File: src/rtl/multicycle_ctrl.sv
// multicycle_ctrl: multi-cycle control FSM for the 9-bit core.
// Holds the instruction register and sequences FETCH/DECODE/EXEC/MEM/WB.
// It drives ALUOp/FunctBit into the ALU decoder and strobes the PC,
// register-file and data-memory enables.
//
// Ports:
//   clk, rst_n          clock, asynchronous active-low reset
//   start               leave IDLE (sampled in IDLE only)
//   imem_req/ack/rdata  instruction fetch handshake and data
//   dmem_req/we/ack     data access handshake (we=1 store)
//   alu_zero            ALU zero flag, used by branches in EXEC
//   ALUOp, FunctBit     instruction class/funct to the ALU decoder
//   ir                  instruction register
//   pc_inc, pc_load     PC increment / PC load strobes
//   reg_we              register-file write strobe
//   halted              sticky halt indication
//   state               current FSM state (debug)
//   cycle_count         saturating count of cycles outside IDLE/HALT
//   instr_count         saturating count of retired instructions
module multicycle_ctrl #(
  parameter int IW    = 9,
  parameter int CNT_W = 16
) (
  input  logic             clk,
  input  logic             rst_n,
  input  logic             start,
  output logic             imem_req,
  input  logic             imem_ack,
  input  logic [IW-1:0]    imem_rdata,
  output logic             dmem_req,
  output logic             dmem_we,
  input  logic             dmem_ack,
  input  logic             alu_zero,
  output logic [1:0]       ALUOp,
  output logic [3:0]       FunctBit,
  output logic [IW-1:0]    ir,
  output logic             pc_inc,
  output logic             pc_load,
  output logic             reg_we,
  output logic             halted,
  output logic [2:0]       state,
  output logic [CNT_W-1:0] cycle_count,
  output logic [CNT_W-1:0] instr_count
);

  localparam logic [2:0] S_IDLE   = 3'd0;
  localparam logic [2:0] S_FETCH  = 3'd1;
  localparam logic [2:0] S_DECODE = 3'd2;
  localparam logic [2:0] S_EXEC   = 3'd3;
  localparam logic [2:0] S_MEM    = 3'd4;
  localparam logic [2:0] S_WB     = 3'd5;
  localparam logic [2:0] S_HALT   = 3'd6;

  logic [2:0]       state_q, state_d;
  logic [IW-1:0]    ir_q, ir_d;
  logic [CNT_W-1:0] cycle_cnt_q, cycle_cnt_d;
  logic [CNT_W-1:0] instr_cnt_q, instr_cnt_d;

  logic [1:0] cls;
  logic [3:0] funct;
  logic       is_halt, is_store, retire, in_decode_to_wb;

  assign cls      = ir_q[IW-1 -: 2];
  assign funct    = ir_q[IW-3 -: 4];
  assign is_halt  = (cls == 2'b11) && (funct[3:2] == 2'b11);
  assign is_store = (cls == 2'b11) && (funct[3:2] == 2'b01);

  always_comb begin
    state_d  = state_q;
    ir_d     = ir_q;
    imem_req = 1'b0;
    dmem_req = 1'b0;
    dmem_we  = 1'b0;
    pc_inc   = 1'b0;
    pc_load  = 1'b0;
    reg_we   = 1'b0;
    case (state_q)
      S_IDLE: begin
        if (start) state_d = S_FETCH;
      end
      S_FETCH: begin
        imem_req = 1'b1;
        if (imem_ack) begin
          ir_d    = imem_rdata;
          pc_inc  = 1'b1;
          state_d = S_DECODE;
        end
      end
      S_DECODE: begin
        state_d = is_halt ? S_HALT : S_EXEC;
      end
      S_EXEC: begin
        case (cls)
          2'b00, 2'b01: state_d = S_WB;
          2'b10: begin
            // funct[3]=1 is unconditional; otherwise taken on zero
            pc_load = funct[3] | alu_zero;
            state_d = S_FETCH;
          end
          default: begin
            if (!funct[3]) begin
              state_d = S_MEM;
            end else begin
              // funct[3:2]=11 (halt) never reaches EXEC
              pc_load = ~funct[2];
              state_d = S_FETCH;
            end
          end
        endcase
      end
      S_MEM: begin
        dmem_req = 1'b1;
        dmem_we  = is_store;
        if (dmem_ack) state_d = is_store ? S_FETCH : S_WB;
      end
      S_WB: begin
        reg_we  = 1'b1;
        state_d = S_FETCH;
      end
      S_HALT: begin
        state_d = S_HALT;
      end
      default: begin
        state_d = S_IDLE;
      end
    endcase
  end

  assign retire = ((state_q == S_EXEC) || (state_q == S_MEM) || (state_q == S_WB))
                  && (state_d == S_FETCH);

  always_comb begin
    cycle_cnt_d = cycle_cnt_q;
    instr_cnt_d = instr_cnt_q;
    if ((state_q != S_IDLE) && (state_q != S_HALT) && (cycle_cnt_q != '1))
      cycle_cnt_d = cycle_cnt_q + 1'b1;
    if (retire && (instr_cnt_q != '1))
      instr_cnt_d = instr_cnt_q + 1'b1;
  end

  always_ff @(posedge clk or negedge rst_n) begin
    if (!rst_n) begin
      state_q     <= S_IDLE;
      ir_q        <= '0;
      cycle_cnt_q <= '0;
      instr_cnt_q <= '0;
    end else begin
      state_q     <= state_d;
      ir_q        <= ir_d;
      cycle_cnt_q <= cycle_cnt_d;
      instr_cnt_q <= instr_cnt_d;
    end
  end

  assign in_decode_to_wb = (state_q >= S_DECODE) && (state_q <= S_WB);
  assign ALUOp       = in_decode_to_wb ? cls   : 2'b00;
  assign FunctBit    = in_decode_to_wb ? funct : 4'b0000;
  assign ir          = ir_q;
  assign halted      = (state_q == S_HALT);
  assign state       = state_q;
  assign cycle_count = cycle_cnt_q;
  assign instr_count = instr_cnt_q;

endmodule

File: config.mk
export PLATFORM = asap7
export DESIGN_NAME = multicycle_ctrl
export DESIGN_NICKNAME = d
export VERILOG_FILES = /design/src/rtl/multicycle_ctrl.sv
export SDC_FILE = /design/constraint.sdc
export NUM_CORES = 1
export LEC_CHECK = 0
export ABC_AREA = 1
export BUFFER_PORTS_ARGS = -buffer_cell BUFx2_ASAP7_75t_R
export CORE_MARGIN = 2
export CORE_UTILIZATION = 55
export CORNER = BC
export DETAILED_ROUTE_END_ITERATION = 10
export PLACE_DENSITY = 0.93
export REMOVE_ABC_BUFFERS = 1
export SYNTH_ARGS = -nofsm -noshare
export SYNTH_HDL_FRONTEND = slang
export SYNTH_SLANG_ARGS = --single-unit
File: constraint.sdc
# times in ps, capacitances in fF
create_clock -name clk -period 225 [get_ports clk]
set_clock_uncertainty 5 [all_clocks]
set_input_delay 22.5 -clock clk [delete_from_list [all_inputs] [get_ports clk]]
set_output_delay 22.5 -clock clk [all_outputs]
set_load 3 [all_outputs]
==> flow_summary.yaml, run 1 <==
timing:
  setup-violations-final: 0
  hold-worst-slack_ps: -3.01
  rsz0062_at_grt: "no"
  max_freq_ghz: 4.58
  hold_viol: 7
  period_minus_slack_ps: 218
  slew_headroom_pct: 51.7
  tightest_slew_ps: 155
  fin_crit_sh_pct: 96.9
  final-max-slew-violation-count: 0
critical_path:
  critPathLaunchType: "flip-flop"
  path_max_fanout: 10
  crit_path_cell_trace: "BUFx6f, AND2x2, AND3x1, BUFx4f, BUFx2"
  required_ps: 198
  critPathKind: "reg -> out"
  critPathMaxStageDelay_ps: 46
  critPathArrivalTime_ps: 191
  critPathCaptureType: "output port"
  slowest_stage: "DFFASRHQNx1"
global_route:
  use_m3_pct: 13.4
  grtUsagem2_pct: 13.8
  overflow: 0
  grt_pass1_wl_mm: 1.44
  gr-usage-m4_pct: 2.83
  grt_max_degree: 45
  top_usage_layer: "M2"
  grt_pass1_vias: 2987
  grt_use_total_pct: 6.56
detailed_routing:
  drt-vias-per-instance: 6.04
  ant_nets: 0
  drt_iter0_markers: 90
  drt_wl_total_um: 873
  num_vias: 3166
  drtPass1Iterations: 2
  wl_per_cell_um: 1.67
  drcViolationCount: 0
clock_network:
  clock_latency_ps: 43
  cts_tree: "built"
  cts_root_buffer: "BUFx2"
  cts_max_path_buffers: 2
  cts.sinks: 44
  cts_buffers: 5
  clk_pin_slew_ps: 31
  h-tree-depth: 2
status:
  violations: "negative hold slack"
  status: "finished, violations left"
placed_design:
  place.gp.congestion: 0.574
  placed_area_um2: 51.6
  portBuffers: 71
  dp.final_hpwl_um: 682
yosys:
  ys_ff_latch: 44
  syn_area_um2: 42.6
  avgSynthCellArea_um2: 0.136
  yosysWarnings: 1
  syn_inst: 314
  synth_cell_types: 29
  yosysSeqAreaShare_pct: 39.1
layout:
  syn_to_final_growth_pct: 26.7
  antenna_cells: 0
  fillers: 365
  post-route-cell-area_um2: 54.0
  layout-drive-gt1-share_pct: 37.0
  nNetsFinal: 474
run:
  maxCapViolations: 0
die:
  start_util_pct: 56.4
  rows: 32
  io_pins: 72
  die_y_um: 12.8
  core_area_um2: 75.6
  die_x_um: 12.8
  die-area_um2: 164
power_and_ir_drop:
  power_density_nw_per_um2: 28700
  ir_worst_vdd_mv: 6.58
  p_leak_nw: 28.4
worst_hold_path:
  hp-class: "in -> async"
-- Yosys cell counts, drive strengths merged --
master / instances / area, um^2
INV: 57 / 2.81
NOR2: 47 / 4.40
DFFASRHQN: 44 / 16.7
NAND2: 43 / 4.46
OAI21: 42 / 4.90
XOR2: 16 / 2.57
AO21: 14 / 1.22
AND2: 12 / 1.05
AOI21: 11 / 1.28
BUF: 8 / 0.948
AND3: 5 / 0.437
AND4: 3 / 0.306
NOR3: 2 / 0.321
OR3: 2 / 0.175
OR4: 2 / 0.204
XNOR2: 2 / 0.321
NAND3: 1 / 0.292
OA211: 1 / 0.117
OR2: 1 / 0.0875
TIEHI: 1 / 0.0437
-- sequential cells by signal, indices dropped and copies added, names as in the netlist --
register	cells
ir	9
state	3
cycle_count	16
instr_count	16
-- worst max-delay path, delay by kind of cell (launching register included) --
family        cells  cell delay [ps]
buf+inv           3               60
flops             1               46
simple gates      2               41
-- cell families (layout without fill, tap and decap cells) --
| logic type | Yosys count | after routing | synth area share, % |
|---|---|---|---|
| compound gates | 68 | 68 | 17.6 |
| flops | 44 | 44 | 39.1 |
| xor+xnor | 18 | 18 | 6.77 |
| other cells | 1 | 44 | 0.103 |
| simple gates | 118 | 118 | 27.5 |
| buf+inv | 65 | 168 | 8.82 |
-- path summary, 6_finish.rpt --
check	from	end	slack (ps)	cells after the start
max in group asynchronous	rst_n	ir[8]$_DFFE_PN0P_	182	1
max reg2reg	instr_count[1]$_DFFE_PN0P_	instr_count[14]$_DFFE_PN0P_	8	8
min reg2reg	cycle_count[15]$_DFFE_PN0P_	cycle_count[15]$_DFFE_PN0P_	33	1
max	state[2]$_DFF_PN0_	pc_inc	7	5
min	rst_n	cycle_count[1]$_DFFE_PN0P_	-3	1
min in group clk	imem_ack	ir[5]$_DFFE_PN0P_	8	3
-- power by group --
| part | switching, mW | total (mW) | leakage (nW) | internal, mW |
|---|---|---|---|---|
| combinational | 0.571 | 0.946 | 23.1 | 0.375 |
| clock | 0.0983 | 0.171 | 0.571 | 0.0728 |
| sequential | 0.0919 | 0.434 | 4.74 | 0.342 |
| total | 0.761 | 1.55 | 28.4 | 0.790 |
-- what timing repair did --
item                       in CTS  in global routing
resized for setup               0                  1
hold endpoints to repair        9                  0
setup buffers                   2                  1
hold buffers                   18                  0
setup endpoints to repair       2                 14
-- metal layers --
metal / routed length (um) / share of wire [%]
M2: 307 / 35
M3: 428 / 49
M4: 100 / 11
M5: 36 / 4.1
M6: 0 / 0
M7: 0 / 0
-- cell usage in the layout, fill, tap and decap left out --
cell type	n
NOR2x1	42
TIEHIx1	44
AND3x1	5
OR3x1	2
DFFASRHQNx1	44
NAND2x2	12
BUFx2	94
AND4x1	3
AOI21x1	11
BUFx8	2
INVx8	1
OA211x2	1
XOR2x2	16
AND2x2	12
BUFx4f	1
NAND2x1	31
OR4x1	2
BUFx6f	1
AO21x1	14
XNOR2x2	2
INVx6	1
INVx1	48
OR2x2	1
INVx3	1
INVx2	6
NOR3x1	2
INVx5	1
OAI21x1	42
BUFx3	12
NAND3x2	1
NOR2x2	5
-- through the flow --
stage	setup WS, ps	TNS [ps]	std cells	power, mW	utilization, %
2_1_floorplan	-28.0	-405	349	1.12	-
3_3_place_gp	7.73	0	495	1.35	68.2
3_5_place_dp	3.81	0	495	1.37	68.2
4_1_cts	3.63	0	523	1.55	71.3
5_1_grt	0.424	0	524	1.61	71.5
6_report	6.89	0	524	1.55	71.5
-- final cells by class --
type                       instances  area (um^2)  share of cell area, %
timing repair buffer             103         7.80                   14.4
clock buffer                       7        0.714                   1.32
tie                               44         1.92                   3.56
sequential                        44         16.7                   30.9
inverter                          57         2.81                   5.21
clock inverter                     1       0.0729                  0.135
tap                               64         1.87                   3.45
multi-input combinational        204         22.1                   41.0
No activity file was read; power rests on OpenSTA's default activity.
==> run 2: changes to the inputs <==
Settings changed: BUFFER_PORTS_ARGS -buffer_cell BUFx2_ASAP7_75t_R to not set, CORE_ASPECT_RATIO set to 1.5, DONT_BUFFER_PORTS set to 1, PLACE_DENSITY 0.93 to 0.85, SLEW_MARGIN set to 10.
==> run 2 against run 1 <==
  * The run now ends clean
  * Count of clock-buffer cells in the layout is the same
  * Global-route usage shrank 0.19 points
  * Maximum frequency grew 0.25%
  * Utilization shrank 2.9 points
  * Die area grew 0.88%
  * Sequential share of layout area grew 1.5 points
  * Cell count shrank 5.9%
  * Sequential power grew 0.9%
  * Routed wire length shrank 0.80%
  * First-iteration DRC count shrank 67%
  * Combinational power shrank 4.4%
  * Critical path depth grew 4
  * Critical path type is now reg -> reg
  * Critical endpoint is now cycle_count[0]$_DFFE_PN0P_
  * Largest cell class unchanged
==> flow_summary.yaml, run 2 (synthesis gave the netlist of run 1 again) <==
global_route:
  grt_pass1_wl_mm: 1.36
  overflow: 0
  grt_max_degree: 45
  grt_use_total_pct: 6.37
  grt_pass1_vias: 2828
placed_design:
  portBuffers: 0
  pre_cts_ws_ps: 8.32
  place.gp.congestion: 0.561
  placed_area_um2: 47.7
  dp.final_hpwl_um: 649
die:
  start_util_pct: 56.8
  die-area_um2: 165
  rows: 39
  core_area_um2: 75.1
  die_y_um: 14.8
  die_x_um: 11.2
  io_pins: 72
critical_path:
  critPathKind: "reg -> reg"
  path_max_fanout: 19
  critPathMaxStageDelay_ps: 50
  slowest_stage: "DFFASRHQNx1"
  critPathLaunchType: "flip-flop"
  reg2reg_to: "cycle_count[0]$_DFFE_PN0P_"
  rrSetupSlack_ps: 7
  timing.critical_path.to: "cycle_count[0]$_DFFE_PN0P_"
  worstSetupPathDepth: 9
  crit_path_cell_trace: "BUFx6f, INVx6, NAND2x2, NAND2x2, NOR2x1, INVx2, OAI21x1, BUFx6f, XOR2x2"
  critPathCaptureType: "flip-flop"
  critPathArrivalTime_ps: 240
  critPathBufInv: 4
  crit_family: "buffers and inverters"
  ff2ff_path_depth: 9
  required_ps: 247
  worstReg2RegStart: "state[2]$_DFF_PN0_"
  cp-startpoint: "state[2]$_DFF_PN0_"
status:
  status: "finished, final reports clean"
layout:
  register_area_um2: 16.7
  final_cell_mix: "INVx1, DFFASRHQNx1, TIEHIx1"
  nNetsFinal: 429
  post-route-cell-area_um2: 51.5
  antenna_cells: 0
  layout-drive-gt1-share_pct: 30.1
  final_common_cell: "INVx1"
  syn_to_final_growth_pct: 20.7
  fillers: 386
  multi_input_area_um2: 22.1
detailed_routing:
  drt-vias-per-instance: 5.91
  ant_nets: 0
  drcViolationCount: 0
  num_vias: 2913
  wl_per_cell_um: 1.76
  drt_wl_total_um: 866
  drtPass1Iterations: 4
  drt_iter0_markers: 30
power_and_ir_drop:
  sw_frac_of_total_pct: 49.6
  p_int_mw: 0.762
  p_total_mw: 1.51
  clock_power_share_pct: 11.2
  combPwrFrac_pct: 59.8
  seqPwrFrac_pct: 29.0
  ir_worst_vdd_mv: 9.90
  p_leak_nw: 26.5
  power.switching_mw: 0.749
  power_density_nw_per_um2: 29400
clock_network:
  cts_root_buffer: "BUFx2"
  cts_max_path_buffers: 2
  cts_tree: "built"
  cts_buffers: 5
  cts.sinks: 44
  clk_pin_slew_ps: 30
  clock_latency_ps: 41
  h-tree-depth: 2
timing:
  hold_viol: 0
  tightest_slew_ps: 167
  fin_crit_sh_pct: 96.7
  final-max-slew-violation-count: 0
  setup_ws_ps: 7.43
  slew_headroom_pct: 47.8
  max_freq_ghz: 4.60
  setup-violations-final: 0
  period_minus_slack_ps: 218
worst_hold_path:
  hp-class: "in -> async"
run:
  maxCapViolations: 0
## run 2: cell count changes in the layout (fill, tap and decap cells not counted)
cell    before  now
BUFx3       12   22
BUFx6f       1    3
INVx2        6    5
BUFx2       94   37
INVx3        1    2
## run 2: how the worst min path moves through the flow
stage	startpoint	cells after the start	slack [ps]	to
finish	rst_n	2	5	cycle_count[10]$_DFFE_PN0P_
global placement	rst_n	0	2	cycle_count[6]$_DFFE_PN0P_
CTS	start	2	0.5	state[0]$_DFF_PN0_
detailed placement	rst_n	0	2	cycle_count[6]$_DFFE_PN0P_
global route	imem_ack	3	4	state[1]$_DFF_PN0_
floorplan	rst_n	0	0.6	cycle_count[0]$_DFFE_PN0P_
## run 2: stage by stage
step	setup TNS (ps)	std cells	utilization [%]	hold slack (ps)
global route	-0.896	493	68.6	3.76
global placement	0	447	63.6	1.86
floorplan	-405	349	-	0.597
detailed placement	0	447	63.6	1.88
finish	0	493	68.6	4.89
CTS	0	485	67.5	0.532
## run 2: cell type report
type	count	share of cell area (%)
clock inverter	1	0.142
timing repair buffer	58	9.35
sequential	44	32.4
multi-input combinational	204	43.0
tap	78	4.42
clock buffer	7	1.39
tie	44	3.74
inverter	57	5.50
## run 2: power by group through the flow
| stage | clock [mW] | sequential [mW] | combinational, mW |
|---|---|---|---|
| after floorplan | 0 | 0.448 | 0.676 |
| after global placement | 0 | 0.448 | 0.801 |
| after detailed placement | 0 | 0.450 | 0.810 |
| after CTS | 0.173 | 0.443 | 0.863 |
| after global routing | 0.179 | 0.443 | 0.945 |
| final | 0.169 | 0.438 | 0.904 |
## run 2: timing repair
| item | in CTS | in global routing |
|---|---|---|
| hold endpoints to repair | 54 | 6 |
| setup buffers | 0 | 6 |
| gates resized for setup | 0 | 2 |
| hold buffers | 30 | 2 |
| setup endpoints to repair | 0 | 18 |
## run 2: worst register-to-register path: cells and delay by family (launching register included)
family          cells  stage delay (ps)
xor+xnor            1               35
flops               1               50
simple gates        3               47
buf+inv             4               58
compound gates      1                9
## run 2: layer usage
metal	wire length, um	GRT usage, %
M2	243	11.1
M3	456	14.2
M4	99	3.35
M5	66	2.35
M6	0	0
M7	0	0
==> run 3: changes to the inputs <==
Settings changed: CTS_BUF_LIST set to BUFx4_ASAP7_75t_R.
==> run 3 against run 2 <==
  * Critical path depth stayed put
  * Sequential power increased by 0.9%
  * Routed wire length decreased by 1.6%
  * Largest cell class unchanged
  * Count of clock-buffer cells in the layout down 2
  * Die area unchanged
  * Via count down 0.48%
  * Cell count shrank 0.81%
==> flow_summary.yaml, run 3 (synthesis gave the netlist of run 1 again) <==
status:
  status: "finished, final reports clean"
layout:
  layout-drive-gt1-share_pct: 29.4
  nNetsFinal: 425
  multi_input_area_um2: 22.1
  final_common_cell: "INVx1"
  register_area_um2: 16.7
  post-route-cell-area_um2: 51.0
  final_cell_mix: "INVx1, DFFASRHQNx1, TIEHIx1"
  final_core_util_pct: 67.9
  antenna_cells: 0
  fillers: 387
  syn_to_final_growth_pct: 19.6
timing:
  hold_viol: 0
  setup-violations-final: 0
  period_minus_slack_ps: 217
  max_freq_ghz: 4.61
  hold-worst-slack_ps: 5.51
  fin_crit_sh_pct: 96.5
  slew_headroom_pct: 51.0
  tightest_slew_ps: 157
  rsz0062_at_grt: "no"
  final-max-slew-violation-count: 0
clock_network:
  cts_max_path_buffers: 2
  cts.sinks: 44
  cts_tree: "built"
  h-tree-depth: 2
  clk_pin_slew_ps: 20
  cts_buffers: 5
  clock_latency_ps: 43
  cts_root_buffer: "BUFx4"
global_route:
  grt_max_degree: 45
  grt_pass1_wl_mm: 1.36
  grt_pass1_vias: 2816
  grt_use_total_pct: 6.35
  overflow: 0
power_and_ir_drop:
  power_density_nw_per_um2: 28900
  ir_worst_vdd_mv: 8.88
  p_leak_nw: 26.2
critical_path:
  required_ps: 249
  critPathCaptureType: "flip-flop"
  path_max_fanout: 19
  critPathBufInv: 4
  critPathArrivalTime_ps: 241
  crit_family: "buffers and inverters"
  slowest_stage: "DFFASRHQNx1"
  critPathLaunchType: "flip-flop"
  critPathKind: "reg -> reg"
  worstReg2RegStart: "state[2]$_DFF_PN0_"
  critPathMaxStageDelay_ps: 48
  crit_path_cell_trace: "BUFx6f, INVx6, NAND2x2, NAND2x2, NOR2x1, INVx2, OAI21x1, BUFx6f, XOR2x2"
  cp-startpoint: "state[2]$_DFF_PN0_"
die:
  rows: 39
  die-area_um2: 165
  core_area_um2: 75.1
  die_x_um: 11.2
  die_y_um: 14.8
  start_util_pct: 56.8
  io_pins: 72
detailed_routing:
  drcViolationCount: 0
  wl_per_cell_um: 1.74
  drt_wl_total_um: 852
  drtPass1Iterations: 2
  wl_m3_um: 446
  ant_nets: 0
  drt_iter0_markers: 38
  wl_m4_um: 94
  top_layer: "M5"
  drt-vias-per-instance: 5.93
  num_vias: 2899
  wl_m2_um: 245
run:
  maxCapViolations: 0
placed_design:
  dp.final_hpwl_um: 649
  placed_area_um2: 47.7
  place.gp.congestion: 0.561
  portBuffers: 0
worst_hold_path:
  hp-class: "in -> reg"
  worstHoldStart: "imem_ack"
==> run 3: cell types whose count changed in the layout (fill, tap and decap cells not counted) <==
cell    previous run  this run
BUFx2             37        32
BUFx4              0         5
BUFx3             22        19
BUFx8              2         0
INVx2              5         7
BUFx4f             1         0
==> run 3: repair_timing <==
item / in CTS / in global routing
resized for setup: 0 / 1
hold endpoints to repair: 54 / 2
setup endpoints to repair: 0 / 15
setup buffers: 0 / 2
hold buffers: 30 / 2
==> run 3: power by group <==
part / leakage [nW] / internal (mW) / switching (mW) / total (mW)
Clock: 0.495 / 0.0588 / 0.100 / 0.159
Combinational: 20.9 / 0.326 / 0.546 / 0.872
Sequential: 4.74 / 0.342 / 0.0990 / 0.442
==> run 3: final timing paths <==
| check | cells after the start | slack, ps | endpoint |
|---|---|---|---|
| setup / recovery | 9 | 8 | cycle_count[0]$_DFFE_PN0P_ |
| hold / removal | 3 | 6 | state[1]$_DFF_PN0_ |
| setup reg to reg | 9 | 8 | cycle_count[0]$_DFFE_PN0P_ |
| hold reg to reg | 1 | 33 | cycle_count[15]$_DFFE_PN0P_ |
| max in group asynchronous | 2 | 170 | cycle_count[5]$_DFFE_PN0P_ |
| min in group asynchronous | 2 | 9 | cycle_count[10]$_DFFE_PN0P_ |
==> run 3: routing by layer <==
metal / GRT usage, % / vias to the layer above
M1: - / 1111
M2: 11.0 / 1536
M3: 14.1 / 199
M4: 3.35 / 53
M5: 2.42 / 0
M6: 0 / 0
M7: 0 / -
==> run 3: worst reg2reg max path: stages, from the launching register on <==
cell	delay, ps
DFFASRHQNx1	48
BUFx6f	19
INVx6	7
NAND2x2	12
NAND2x2	19
NOR2x1	17
INVx2	9
OAI21x1	9
BUFx6f	23
XOR2x2	35
==> run 3: cell type report <==
class | instances | area share, %
Clock buffer | 5 | 1.00
Clock inverter | 3 | 0.372
Inverter | 57 | 5.55
Multi-Input combinational cell | 204 | 43.4
Sequential cell | 44 | 32.7
Tap cell | 78 | 4.46
Tie cell | 44 | 3.77
Timing Repair Buffer | 54 | 8.69
==> run 3: through the flow <==
stage	TNS [ps]	setup WS, ps	std cells	power (mW)
2_1_floorplan	-405	-28.0	349	1.12
3_3_place_gp	0	7.63	447	1.25
3_5_place_dp	0	8.32	447	1.26
4_1_cts	0	4.78	485	1.47
5_1_grt	0	0.367	489	1.53
6_report	0	7.91	489	1.47
